<file path="config.mk">
export PLATFORM = asap7
export DESIGN_NAME = cmd_sequencer
export DESIGN_NICKNAME = d
export VERILOG_FILES = /design/src/rtl/gemm_pkg.sv /design/src/rtl/cmd_done_tracker.sv /design/src/rtl/cmd_sequencer.sv
export SDC_FILE = /design/constraint.sdc
export NUM_CORES = 1
export LEC_CHECK = 0
export ABC_AREA = 0
export BUFFER_PORTS_ARGS = -buffer_cell BUFx2_ASAP7_75t_R
export CAP_MARGIN = 15
export CORE_ASPECT_RATIO = 1.1
export CORE_MARGIN = 1
export CORE_UTILIZATION = 35
export CORNER = WC
export DETAILED_ROUTE_END_ITERATION = 10
export GPL_TIMING_DRIVEN = 0
export PLACE_DENSITY_LB_ADDON = 0.25
export SETUP_SLACK_MARGIN = 15.0
export SLEW_MARGIN = 20
export SYNTH_ARGS = -nofsm -noshare
export SYNTH_HDL_FRONTEND = slang
export SYNTH_SLANG_ARGS = --single-unit
</file>
<file path="constraint.sdc">
# times in ps, capacitances in fF
create_clock -name i_clk -period 485 [get_ports i_clk]
set_input_delay 97 -clock i_clk [delete_from_list [all_inputs] [get_ports i_clk]]
set_output_delay 97 -clock i_clk [all_outputs]
set_load 2 [all_outputs]
</file>
<file path="src/rtl/gemm_pkg.sv">
// +----------------------------------------------------------------------------+
// | gemm_pkg: shared command types, opcodes and sizes for the GEMM controller. |
// | Rev 1.0                                                                    |
// +----------------------------------------------------------------------------+
`timescale 1ns/1ps
`default_nettype none

package gemm_pkg;

  localparam int cmd_buf_width_gp = 32;

  typedef logic [7:0] cmd_op_s;

  localparam cmd_op_s CMD_OP_FETCH         = 8'hF0;
  localparam cmd_op_s CMD_OP_DISPATCH      = 8'hF1;
  localparam cmd_op_s CMD_OP_TILE          = 8'hF2;
  localparam cmd_op_s CMD_OP_WAIT_DISPATCH = 8'hF3;
  localparam cmd_op_s CMD_OP_WAIT_MATMUL   = 8'hF4;
  localparam cmd_op_s CMD_OP_READOUT       = 8'hF5;

  // Payload lengths in FIFO words
  localparam int cmd_fetch_len_gp    = 3;
  localparam int cmd_dispatch_len_gp = 3;
  localparam int cmd_tile_len_gp     = 3;
  localparam int cmd_wait_len_gp     = 1;
  localparam int cmd_readout_len_gp  = 2;

  typedef struct packed {
    logic [31:0] w2;
    logic [31:0] w1;
    logic [31:0] w0;
  } cmd_tile_s;

  localparam int cmd_payload_max_width_gp = $bits(cmd_tile_s);

  typedef enum logic [2:0] {
    S_HDR   = 3'd0,
    S_PAY   = 3'd1,
    S_ISSUE = 3'd2,
    S_WAIT  = 3'd3,
    S_DRAIN = 3'd4
  } cmd_seq_state_e;

  // Zero marks an unknown opcode
  function automatic logic [5:0] cmd_exp_words(input cmd_op_s op);
    logic [5:0] n;
    n = 6'd0;
    case (op)
      CMD_OP_FETCH:         n = 6'(cmd_fetch_len_gp);
      CMD_OP_DISPATCH:      n = 6'(cmd_dispatch_len_gp);
      CMD_OP_TILE:          n = 6'(cmd_tile_len_gp);
      CMD_OP_WAIT_DISPATCH: n = 6'(cmd_wait_len_gp);
      CMD_OP_WAIT_MATMUL:   n = 6'(cmd_wait_len_gp);
      CMD_OP_READOUT:       n = 6'(cmd_readout_len_gp);
      default:              n = 6'd0;
    endcase
    return n;
  endfunction

  // Engine select: bit0 fetch, bit1 dispatch, bit2 tile, bit3 readout
  function automatic logic [3:0] cmd_engine_sel(input cmd_op_s op);
    logic [3:0] s;
    s = 4'b0000;
    case (op)
      CMD_OP_FETCH:    s = 4'b0001;
      CMD_OP_DISPATCH: s = 4'b0010;
      CMD_OP_TILE:     s = 4'b0100;
      CMD_OP_READOUT:  s = 4'b1000;
      default:         s = 4'b0000;
    endcase
    return s;
  endfunction

endpackage

`default_nettype wire

</file>
<file path="src/rtl/cmd_done_tracker.sv">
// +----------------------------------------------------------------------------+
// | cmd_done_tracker: remembers the last completed id of one engine and flags  |
// | when a requested wait id has completed (now or earlier). Rev 1.0           |
// +----------------------------------------------------------------------------+
`timescale 1ns/1ps
`default_nettype none

module cmd_done_tracker (
  input  logic       i_clk,
  input  logic       i_reset_n,
  input  logic       done_i,
  input  logic [7:0] done_id_i,
  input  logic [7:0] wait_id_i,
  output logic       match_o
);

  logic [7:0] last_id_q;
  logic       last_vld_q;

  always_ff @(posedge i_clk or negedge i_reset_n) begin
    if (!i_reset_n) begin
      last_id_q  <= 8'd0;
      last_vld_q <= 1'b0;
    end else if (done_i) begin
      last_id_q  <= done_id_i;
      last_vld_q <= 1'b1;
    end
  end

  assign match_o = (done_i && (done_id_i == wait_id_i)) ||
                   (last_vld_q && (last_id_q == wait_id_i));

endmodule

`default_nettype wire

</file>
<file path="src/rtl/cmd_sequencer.sv">
// +----------------------------------------------------------------------------+
// | cmd_sequencer: assembles FIFO words into commands, issues them to engines  |
// | and executes waits. Optional macro CMD_SEQ_LEN_CHECK_EN. Rev 1.0          |
// +----------------------------------------------------------------------------+
`timescale 1ns/1ps
`default_nettype none

module cmd_sequencer
  import gemm_pkg::*;
#(
  parameter int CMD_W     = 32,
  parameter int PAYLOAD_W = 96
) (
  input  logic                 i_clk,
  input  logic                 i_reset_n,
  input  logic [CMD_W-1:0]     i_cmd_data,
  input  logic                 i_cmd_valid,
  output logic                 o_cmd_ready,
  output logic [7:0]           o_cmd_op,
  output logic [7:0]           o_cmd_id,
  output logic [PAYLOAD_W-1:0] o_cmd_payload,
  output logic                 o_fetch_valid,
  input  logic                 i_fetch_ready,
  output logic                 o_disp_valid,
  input  logic                 i_disp_ready,
  output logic                 o_tile_valid,
  input  logic                 i_tile_ready,
  output logic                 o_rd_valid,
  input  logic                 i_rd_ready,
  input  logic                 i_disp_done,
  input  logic [7:0]           i_disp_done_id,
  input  logic                 i_tile_done,
  input  logic [7:0]           i_tile_done_id,
  output logic                 o_busy,
  output logic                 o_err,
  output logic [7:0]           o_err_op,
  input  logic                 i_err_clr
);

  cmd_seq_state_e         state_q;
  logic [5:0]             cnt_q;
  logic [1:0]             idx_q;
  logic [7:0]             op_q;
  logic [7:0]             id_q;
  logic [PAYLOAD_W-1:0]   payload_q;
  logic [3:0]             vld_q;
  logic                   err_q;
  logic [7:0]             err_op_q;

  logic       cmd_fire;
  logic [5:0] hdr_exp;
  logic [5:0] hdr_len_words;
  logic       hdr_bad;
  logic       hdr_fault;
  logic       issue_fire;
  logic       disp_match;
  logic       tile_match;
  logic       wait_ok;

  assign o_cmd_ready   = i_reset_n &&
                         ((state_q == S_HDR) || (state_q == S_PAY) || (state_q == S_DRAIN));
  assign cmd_fire      = o_cmd_ready && i_cmd_valid;
  assign hdr_exp       = cmd_exp_words(i_cmd_data[7:0]);
  assign hdr_len_words = i_cmd_data[23:18];

`ifdef CMD_SEQ_LEN_CHECK_EN
  assign hdr_bad = (hdr_exp == 6'd0) || (i_cmd_data[23:16] != {hdr_exp, 2'b00});
`else
  assign hdr_bad = (hdr_exp == 6'd0);
`endif

  assign hdr_fault  = (state_q == S_HDR) && cmd_fire && hdr_bad;
  assign issue_fire = |(vld_q & {i_rd_ready, i_tile_ready, i_disp_ready, i_fetch_ready});
  assign wait_ok    = (op_q == CMD_OP_WAIT_MATMUL) ? tile_match : disp_match;

  cmd_done_tracker u_disp_trk (
    .i_clk     (i_clk),
    .i_reset_n (i_reset_n),
    .done_i    (i_disp_done),
    .done_id_i (i_disp_done_id),
    .wait_id_i (payload_q[7:0]),
    .match_o   (disp_match)
  );

  cmd_done_tracker u_tile_trk (
    .i_clk     (i_clk),
    .i_reset_n (i_reset_n),
    .done_i    (i_tile_done),
    .done_id_i (i_tile_done_id),
    .wait_id_i (payload_q[7:0]),
    .match_o   (tile_match)
  );

  always_ff @(posedge i_clk or negedge i_reset_n) begin
    if (!i_reset_n) begin
      state_q   <= S_HDR;
      cnt_q     <= 6'd0;
      idx_q     <= 2'd0;
      op_q      <= 8'd0;
      id_q      <= 8'd0;
      payload_q <= '0;
      vld_q     <= 4'b0000;
      err_q     <= 1'b0;
      err_op_q  <= 8'd0;
    end else begin
      case (state_q)
        S_HDR: begin
          if (cmd_fire) begin
            op_q      <= i_cmd_data[7:0];
            id_q      <= i_cmd_data[15:8];
            payload_q <= '0;
            idx_q     <= 2'd0;
            if (hdr_bad) begin
              cnt_q   <= hdr_len_words;
              state_q <= (hdr_len_words == 6'd0) ? S_HDR : S_DRAIN;
            end else begin
              cnt_q   <= hdr_exp;
              state_q <= S_PAY;
            end
          end
        end
        S_PAY: begin
          if (cmd_fire) begin
            payload_q[idx_q*CMD_W +: CMD_W] <= i_cmd_data;
            idx_q <= idx_q + 2'd1;
            cnt_q <= cnt_q - 6'd1;
            if (cnt_q == 6'd1) begin
              if ((op_q == CMD_OP_WAIT_DISPATCH) || (op_q == CMD_OP_WAIT_MATMUL)) begin
                state_q <= S_WAIT;
              end else begin
                vld_q   <= cmd_engine_sel(op_q);
                state_q <= S_ISSUE;
              end
            end
          end
        end
        S_ISSUE: begin
          if (issue_fire) begin
            vld_q   <= 4'b0000;
            state_q <= S_HDR;
          end
        end
        S_WAIT: begin
          if (wait_ok) state_q <= S_HDR;
        end
        S_DRAIN: begin
          if (cmd_fire) begin
            cnt_q <= cnt_q - 6'd1;
            if (cnt_q == 6'd1) state_q <= S_HDR;
          end
        end
        default: state_q <= S_HDR;
      endcase

      // A new fault overrides a simultaneous clear
      if (hdr_fault) begin
        if (!err_q || i_err_clr) begin
          err_q    <= 1'b1;
          err_op_q <= i_cmd_data[7:0];
        end
      end else if (i_err_clr) begin
        err_q    <= 1'b0;
        err_op_q <= 8'd0;
      end
    end
  end

  assign o_cmd_op      = op_q;
  assign o_cmd_id      = id_q;
  assign o_cmd_payload = payload_q;
  assign o_fetch_valid = vld_q[0];
  assign o_disp_valid  = vld_q[1];
  assign o_tile_valid  = vld_q[2];
  assign o_rd_valid    = vld_q[3];
  assign o_busy        = (state_q != S_HDR);
  assign o_err         = err_q;
  assign o_err_op      = err_op_q;

endmodule

`default_nettype wire
</file>
==> results of run 1 <==
## sequential cells by signal, summed over array words and instances, names as in the netlist
name	count
o_cmd_payload	96
o_err_op	8
cnt_q	6
idx_q	2
state_q	3
o_err	1
u_tile_trk.last_vld_q	1
u_disp_trk.last_id_q	8
o_cmd_op	8
u_tile_trk.last_id_q	8
u_disp_trk.last_vld_q	1
vld_q	4
o_cmd_id	8
## worst register-to-register path: cells and delay by family, from the launching register on
| kind | cells | stage delay, ps |
|---|---|---|
| buffers and inverters | 2 | 72 |
| AND/OR/NAND/NOR | 4 | 173 |
| AO/OA/AOI/OAI | 2 | 84 |
| flip-flops | 1 | 104 |
## power by group through the flow
stage	sequential, mW	clock, mW	combinational [mW]
6_report	0.412	0.265	0.585
5_1_grt	0.418	0.278	0.616
4_1_cts	0.412	0.268	0.583
3_5_place_dp	0.418	0	0.561
3_3_place_gp	0.419	0	0.555
2_1_floorplan	0.408	0	0.405
## layer usage
layer / global-route usage [%] / wire length, um / up-vias
M7: 0 / 0 / -
M6: 0 / 0 / 0
M5: 2.58 / 107 / 0
M4: 2.85 / 302 / 110
M3: 18.6 / 1520 / 555
M2: 21.7 / 1190 / 4991
M1: - / - / 3257
## cell families (layout without fill, tap and decap cells)
kind of cell | Yosys count | in the layout | synth area share, %
simple gates | 229 | 229 | 17.7
xor+xnor | 28 | 28 | 3.89
buf+inv | 209 | 459 | 9.41
compound gates | 193 | 193 | 18.4
other cells | 1 | 154 | 0.0379
flops | 154 | 154 | 50.5
## stage by stage
stage               area (um^2)  setup WS, ps
finish                      150          16.4
CTS                         149          15.6
floorplan                   123          8.74
detailed placement          141         -68.8
global placement            140          -579
global route                150          5.87
## layout make-up
type	count	area share, %
clock inverters	11	0.843
flip-flops and latches	154	38.8
inverters	155	4.52
repair buffers	219	11.7
well taps	140	2.71
clock buffers	20	2.61
plain buffers	54	3.39
tie cells	154	4.48
multi-input cells	450	30.9
## what timing repair did
| action | CTS | global route |
|---|---|---|
| hold endpoints to repair | 20 | 9 |
| pin swaps | 5 | 16 |
| setup buffers | 15 | 3 |
| resized for setup | 25 | 11 |
| cloned | 2 | 1 |
| endpoints found under the setup margin | 123 | 109 |
| hold buffers | 4 | 9 |
## placed cells by master, fill, tap and decap left out, types with 4 or more instances in the layout
master	count
AND2x2	25
AND3x1	8
AND4x1	6
AO21x1	48
AO21x2	4
AO32x1	6
AOI21x1	4
BUFx10	17
BUFx2	244
BUFx3	4
BUFx4f	7
BUFx6f	11
DFFASRHQNx1	154
INVx1	154
INVx5	4
NAND2x1	34
NOR2x1	22
OA21x2	12
OAI21x1	108
OR3x1	110
OR4x1	13
TIEHIx1	154
XNOR2x2	16
XOR2x2	12
## final timing paths
kind / cells after the start / slack (ps) / end / startpoint
min in group asynchronous: 3 / 25 / o_cmd_payload[8] / i_reset_n
min: 2 / 11 / u_tile_trk.last_id_q[4] / i_tile_done_id[4]
max: 8 / 16 / o_cmd_payload[44] / state_q[1]
max in group asynchronous: 4 / 347 / o_cmd_payload[85] / i_reset_n
max reg2reg: 8 / 16 / o_cmd_payload[44] / state_q[1]
min reg2reg: 1 / 82 / u_tile_trk.last_vld_q / u_tile_trk.last_vld_q
==> metrics, run 1 <==
Sequential Area=58.4 um^2; Seq pwr share=32.7%; root buffer cell=BUFx4; area of the multi-input gates=46.5 um^2; Max stage delay cell, worst path=DFFASRHQNx1; power after layout=1.26 mW; Skew-Pair Late Insertion Delay=128 ps; TritonCTS clock tree=built; worst hold path type=input port to flip-flop; post-route minimum period=469 ps; cell taking the most area after synthesis=DFFASRHQNx1; routed vias=8913; endpoints failing hold=0; asr flop ratio synth=100%; Yosys Warn Count=1; Cell Int Power=0.761 mW; Clock Power Share=21.0%; WS Path Type=flip-flop to flip-flop; post-synthesis cell area=116 um^2; CTS clock-pin slew for the worst setup and hold paths=25 ps; WP data arrival=558 ps; crit-path max FO=7; CTS buffer count=17; Sw Ratio=39.6%; die height=21.1 um; I/O pin count=185; syn_area_per_cell=0.142 um^2; first-pass iteration count of the detailed router=4; fin. max-slew vios=0; Syn Inst Count=814; startpoint types=flip-flop; port bufs=182; Core Area=327 um^2; period utilisation layout=96.6%; fin nets=1263; Fin Hold WS=10.9 ps; die area=407 um^2; post-route ant nets=0; # DRC=0; final setup fails=0; deepest clock path buffer count=2; CP cell instances=OA211x2, BUFx6f, AND2x4, AND2x4, AND3x4, BUFx6f, OR3x1, OAI21x1; Post-DP HPWL=2300 um; row count=70; total wire length=3130 um; Avg WL per Cell=2.30 um; P&R area growth vs syn=30.2%; P per Cell Area=8390 mW/mm^2; Maximum Capacitance Violations=0; # diodes=0; Buf+Inv Stages, Crit Path=2; Slew HR=59.5%; most common cell in the netlist=INVx1; vias in the first global route=8183; register area share after synthesis=50.5%; main area contributors after synthesis=DFFASRHQNx1 51%, OAI21x1 11%, OR3x1 8.3%, INVx1 5.9%, AO21x1 3.6%; Max Clock Skew=9.53 ps; H-tree Lvls=4; placed cells=1292; top post-synthesis cells by count=155 x INVx1, 154 x DFFASRHQNx1, 110 x OR3x1; worst vdd ir=2340 uV; delay-heaviest family, CP=simple AND/OR/NAND/NOR gates; all-layer global routing usage=9.33%; Synth cell types=33; final weighted congestion in routability-driven placement=0.547; CP endpoint kind=flip-flop; Die X=19.3 um; logic gate share of total power=46.4%; largest net degree at the start of global routing=57; run status=finished clean; Yosys top cell area share=50.5%; setup tns final=0 ps; Congestion Overflow GR=0; Yosys reg bits=154; Core Util, Final=46.1%; layout cell share with drive strength beyond 1=31.8%; initial core utilization=35.4%; Post-Layout Cell Count=1357; Critical Path Max Stage Delay=104 ps; clock sink count=154; fill count=1787; Via density=6.57; Max Clock Freq=2.13 GHz; unrepaired setup endpoints after global routing=yes; P_sw=0.499 mW; global-route wire length before repair=4630 um; Lkg Pwr=1760 nW; drt initial violations=189; Data required, critical path=575 ps; Least-Margin Pin Slew=130 ps; most used flip-flop cell after synthesis=DFFASRHQNx1
Power figures use the tool's default switching activity.
==> run 2, diff against run 1 <==
Settings changed: CELL_PAD_IN_SITES_DETAIL_PLACEMENT from default to 2, CELL_PAD_IN_SITES_GLOBAL_PLACEMENT from default to 2, CORE_UTILIZATION 35 to 33.
==> run 2 against run 1 <==
Sequential power about the same. Global-route usage rose by 0.28 points. Critical endpoint is now cnt_q[3]. Largest power group unchanged. Via count rose by 1.7%. Flip-flop and latch count unchanged. Clock power fell by 2%.
==> metrics, run 2 (synthesized netlist as in run 1, its figures left out) <==
all-layer global routing usage=9.61%; Largest register FFs=96; port bufs=182; worst setup margin=18.2 ps; # diodes=0; R2R setup slack=18 ps; routed vias=9064; setup tns final=0 ps; dpl ws=-157 ps; area of the multi-input gates=46.6 um^2; P per Cell Area=8430 mW/mm^2; Least-Margin Pin Slew=210 ps; row count=72; layout cell share with drive strength beyond 1=31.7%; total wire length=3390 um; startpoint types=flip-flop; Avg WL per Cell=2.50 um; I/O pin count=185; clock sink count=154; Critical Path Sink=cnt_q[3]; Data required, critical path=579 ps; Sequential Area=58.4 um^2; die area=429 um^2; Die X=19.8 um; Fin Hold WS=7.65 ps; R2R cell count=9; WS Path Type=flip-flop to flip-flop; final weighted congestion in routability-driven placement=0.550; post-route minimum period=467 ps; period utilisation layout=96.3%; crit-path max FO=7; run status=finished clean; largest net degree at the start of global routing=43; Critical Path Max Stage Delay=102 ps; endpoints failing hold=0; Slew HR=34.4%; vias in the first global route=8638; Via density=6.67; first-pass iteration count of the detailed router=4; WP data arrival=561 ps; global-route wire length before repair=5020 um; P&R area growth vs syn=29.5%; r2r endpoint=cnt_q[3]; Skew-Pair Late Insertion Delay=127 ps; fill count=2262; power after layout=1.26 mW; final setup fails=0; Max Clock Skew=7.73 ps; Max stage delay cell, worst path=DFFASRHQNx1; unrepaired setup endpoints after global routing=yes; CP endpoint kind=flip-flop; drt initial violations=191; post-route ant nets=0; Maximum Capacitance Violations=0; deepest clock path buffer count=2; worst hold path type=input port to flip-flop; fin nets=1260; # DRC=0; CTS buffer count=17; worst vdd ir=2380 uV; Core Util, Final=43.3%; highest-count cells in the layout ignoring fill and taps=248 x BUFx2, 154 x INVx1, 154 x DFFASRHQNx1, 154 x TIEHIx1, 110 x OR3x1; H-tree Lvls=4; r2r startpoint=state_q[1]; Max Clock Freq=2.14 GHz; most common cell after layout, fill and taps aside=BUFx2; die height=21.6 um; fin. max-slew vios=0; root buffer cell=BUFx4; worst setup path start=state_q[1]; Post-DP HPWL=2560 um; CP cell instances=OA211x2, BUFx6f, NAND2x2, OR3x1, BUFx2, BUFx2, OA21x2, AO21x1, OA21x2; Core Area=345 um^2; initial core utilization=33.5%; Lkg Pwr=1730 nW; TritonCTS clock tree=built; Congestion Overflow GR=0; CTS clock-pin slew for the worst setup and hold paths=24 ps
==> run 2: cell types whose count changed in the layout (fill, tap and decap cells not counted), moves of 2 or more <==
cell | before | now
BUFx12f | 3 | 1
BUFx2 | 244 | 248
BUFx4f | 7 | 4
BUFx8 | 3 | 1
INVx4 | 1 | 3
INVx6 | 2 | 0
==> run 2: worst min path at each step <==
stage / start / to / slack [ps] / depth (start not counted)
after global placement: u_tile_trk.last_vld_q / u_tile_trk.last_vld_q / 79 / 1
after global routing: i_tile_done_id[4] / u_tile_trk.last_id_q[4] / 0.2 / 2
after floorplan: i_reset_n / cnt_q[0] / 69 / 0
after CTS: i_disp_done_id[6] / u_disp_trk.last_id_q[6] / 1 / 2
after detailed placement: u_tile_trk.last_vld_q / u_tile_trk.last_vld_q / 84 / 1
final: i_tile_done_id[4] / u_tile_trk.last_id_q[4] / 8 / 2
==> run 2: repair_timing <==
| action | CTS | global route |
|---|---|---|
| hold buffers | 2 | 9 |
| hold endpoints to repair | 27 | 9 |
| pin swaps | 3 | 6 |
| gates resized for setup | 16 | 11 |
| setup buffers | 12 | 8 |
| gates cloned | 1 | 0 |
| setup endpoints to repair | 132 | 86 |
==> run 2: metal layers <==
layer / routed length (um) / GRT usage (%) / up-vias
M1: - / - / 3251
M2: 1320 / 20.8 / 5233
M6: 0 / 0 / 0
M7: 0 / 0 / -
M5: 105 / 2.67 / 0
M4: 214 / 2.40 / 108
M3: 1750 / 20.8 / 472
==> run 2: final cells by class <==
class	instances	share of cell area, %
sequential	154	39.0
multi-input combinational	450	31.1
timing repair buffer	217	11.6
inverter	155	4.54
tie	154	4.50
buffer	53	3.23
tap	144	2.81
clock buffer	22	2.67
clock inverter	9	0.526
==> run 2: power by group <==
part,internal [mW],switching [mW]
clock,0.139,0.119
sequential,0.353,0.0568
combinational,0.265,0.326
total,0.758,0.502
==> run 2: per-stage QoR <==
step / instances / instance area [um^2]
floorplan: 967 / 123
detailed placement: 1296 / 141
finish: 1358 / 150
global route: 1358 / 150
global placement: 1293 / 140
CTS: 1342 / 148
==> run 2: critical path: cells and delay by family, from the launching register on <==
kind | cells | cell delay [ps]
compound gates | 4 | 156
buf+inv | 3 | 94
flops | 1 | 102
simple gates | 2 | 80
==> run 3, diff against run 2 <==
Settings changed: ABC_AREA 0 to 1, CTS_CLUSTER_DIAMETER from default to 30.
==> run 3 against run 2 <==
Synthesized cell count up 1.2%. Cell area down 0.56%. Clock power up 3%. Critical path type is now input port to flip-flop. Largest cell class unchanged.
==> metrics, run 3 <==
run status=finished clean; P per Cell Area=10200 mW/mm^2; register area share after synthesis=50.0%; crit-path max FO=43; Critical Path Max Stage Delay=67 ps; Max stage delay cell, worst path=BUFx2; highest routed layer=M5; clock sink count=154; r2r endpoint=o_cmd_payload[63]; Slew HR=59.5%; Post-DP HPWL=2530 um; asr flop ratio synth=100%; post-route minimum period=458 ps; Yosys reg bits=154; root buffer cell=BUFx4; CTS buffer count=17; WL M4=283 um; HP Start=i_err_clr; Yosys top cell area share=50.0%; Data required, critical path=573 ps; Maximum Capacitance Violations=0; R2R setup slack=33 ps; r2r startpoint=state_q[1]; Min-Delay Endpoint=o_err; CP endpoint kind=flip-flop; CTS clock-pin slew for the worst setup and hold paths=25 ps; all-layer global routing usage=9.35%; final setup fails=0; Yosys Warn Count=1; port bufs=181; period utilisation layout=94.5%; Congestion Overflow GR=0; Core Util, Final=42.8%; P&R area growth vs syn=27.4%; worst vdd ir=2730 uV; Synth cell types=33; most common cell in the netlist=DFFASRHQNx1; crit-path most repeated cell=BUFx2; cell taking the most area after synthesis=DFFASRHQNx1; Core Area=347 um^2; CP cell instances=BUFx2, BUFx2, BUFx8, AND4x1, BUFx3, INVx2, NOR2x1, BUFx2, AO32x1, BUFx2; post-route ant nets=0; TritonCTS clock tree=built; # DRC=0; total wire length=3310 um; routed vias=8901; fill count=2245; WS Path Type=input port to flip-flop; Skew-Pair Late Insertion Delay=128 ps; Least-Margin Pin Slew=129 ps; unrepaired setup endpoints after global routing=yes; H-tree Lvls=4; Sequential Area=58.4 um^2; Largest register FFs=96; most common cell after layout, fill and taps aside=BUFx2; top post-synthesis cells by count=154 x DFFASRHQNx1, 150 x INVx1, 135 x BUFx2; drt initial violations=149; die height=21.7 um; fin. max-slew vios=0; Avg WL per Cell=2.43 um; Hold Path Stages=3; # diodes=0; die area=433 um^2; most used flip-flop cell after synthesis=DFFASRHQNx1; row count=72; routed wl M3=1720 um; Lkg Pwr=1440 nW; Max Clock Skew=8.24 ps; layout cell share with drive strength beyond 1=37.1%; final weighted congestion in routability-driven placement=0.534; WP data arrival=546 ps; startpoint types=input port; worst hold path type=input port to flip-flop; power after layout=1.52 mW; post-synthesis cell area=117 um^2; Max Clock Freq=2.18 GHz; largest net degree at the start of global routing=56; Fin Hold WS=11.3 ps; highest-count cells in the layout ignoring fill and taps=337 x BUFx2, 154 x DFFASRHQNx1, 154 x TIEHIx1; vias in the first global route=8705; R2R cell count=7; area of the multi-input gates=40.8 um^2; Via density=6.55; I/O pin count=185; Syn Inst Count=824; first-pass iteration count of the detailed router=4; initial core utilization=33.6%; fin nets=1260; Die X=19.9 um; syn_area_per_cell=0.142 um^2; endpoints failing hold=0; deepest clock path buffer count=2; global-route wire length before repair=4930 um; main area contributors after synthesis=DFFASRHQNx1 50%, AO32x1 9.6%, BUFx2 8.4%, INVx1 5.6%, AO21x1 3.4%; M2 wire length=1190 um
run 3: changes by cell type after synthesis, sizes merged, moves of 10 or more:
cell   change
OR3      -108
AO32      +90
BUF       +88
OAI21     -87
NOR2      +21
AND2      -17
AND3      +17
OR4       -12
NAND3     +10
run 3: where the power goes:
part	total, mW	switching, mW	internal [mW]
logic	0.768	0.390	0.377
registers	0.483	0.0538	0.429
clock network	0.267	0.116	0.150
run 3: metal layers:
layer	up-vias	track usage (%)
M1	3242	-
M2	5098	18.8
M3	440	20.2
M4	121	3.83
M5	0	2.75
M6	0	0
M7	-	0
run 3: layout make-up:
class / count / share of cell area [%]
sequential: 154 / 39.2
tie: 154 / 4.53
timing repair buffer: 207 / 10.7
inverter: 157 / 4.71
clock inverter: 8 / 0.617
buffer: 141 / 7.07
tap: 144 / 2.82
multi-input combinational: 370 / 27.4
clock buffer: 23 / 2.92
run 3: what timing repair did:
action / in CTS / in global routing
endpoints found under the setup margin: 19 / 19
resized for setup: 1 / 3
hold buffers: 14 / 5
endpoints found under the hold margin: 60 / 5
pin swaps: 0 / 0
setup buffers: 5 / 0
run 3: worst max-delay path by stage:
stage | from | to | slack, ps | cells after the start
after floorplan | state_q[1] | vld_q[0] | 71 | 7
after global placement | i_reset_n | o_cmd_payload[55] | -560 | 8
after detailed placement | i_reset_n | o_cmd_payload[56] | -48 | 8
after CTS | state_q[0] | o_busy | 17 | 4
after global routing | state_q[0] | o_busy | 15 | 4
final | i_reset_n | o_cmd_payload[63] | 27 | 10
run 3: critical path: cells and delay by family:
kind	cells	cell delay (ps)
buffers and inverters	7	263
and+or+nand+nor	2	111
AOI/OAI and AO/OA	1	44
run 3: kinds of logic after synthesis:
family                    share of synthesized area [%]
other                                            0.0374
AOI/OAI and AO/OA                                  18.1
and+or+nand+nor                                    11.8
buffers and inverters                              15.1
xor gates and xnor gates                           4.94
DFF                                                50.0
run 3: per-stage QoR:
stage / area, um^2 / cells / setup slack, ps / setup TNS (ps)
2_1_floorplan: 123 / 977 / 71.2 / 0
4_1_cts: 148 / 1353 / 17.2 / 0
3_5_place_dp: 142 / 1304 / -48.4 / -3646
6_report: 149 / 1358 / 26.8 / 0
5_1_grt: 149 / 1358 / 14.8 / 0
3_3_place_gp: 141 / 1302 / -560 / -90520
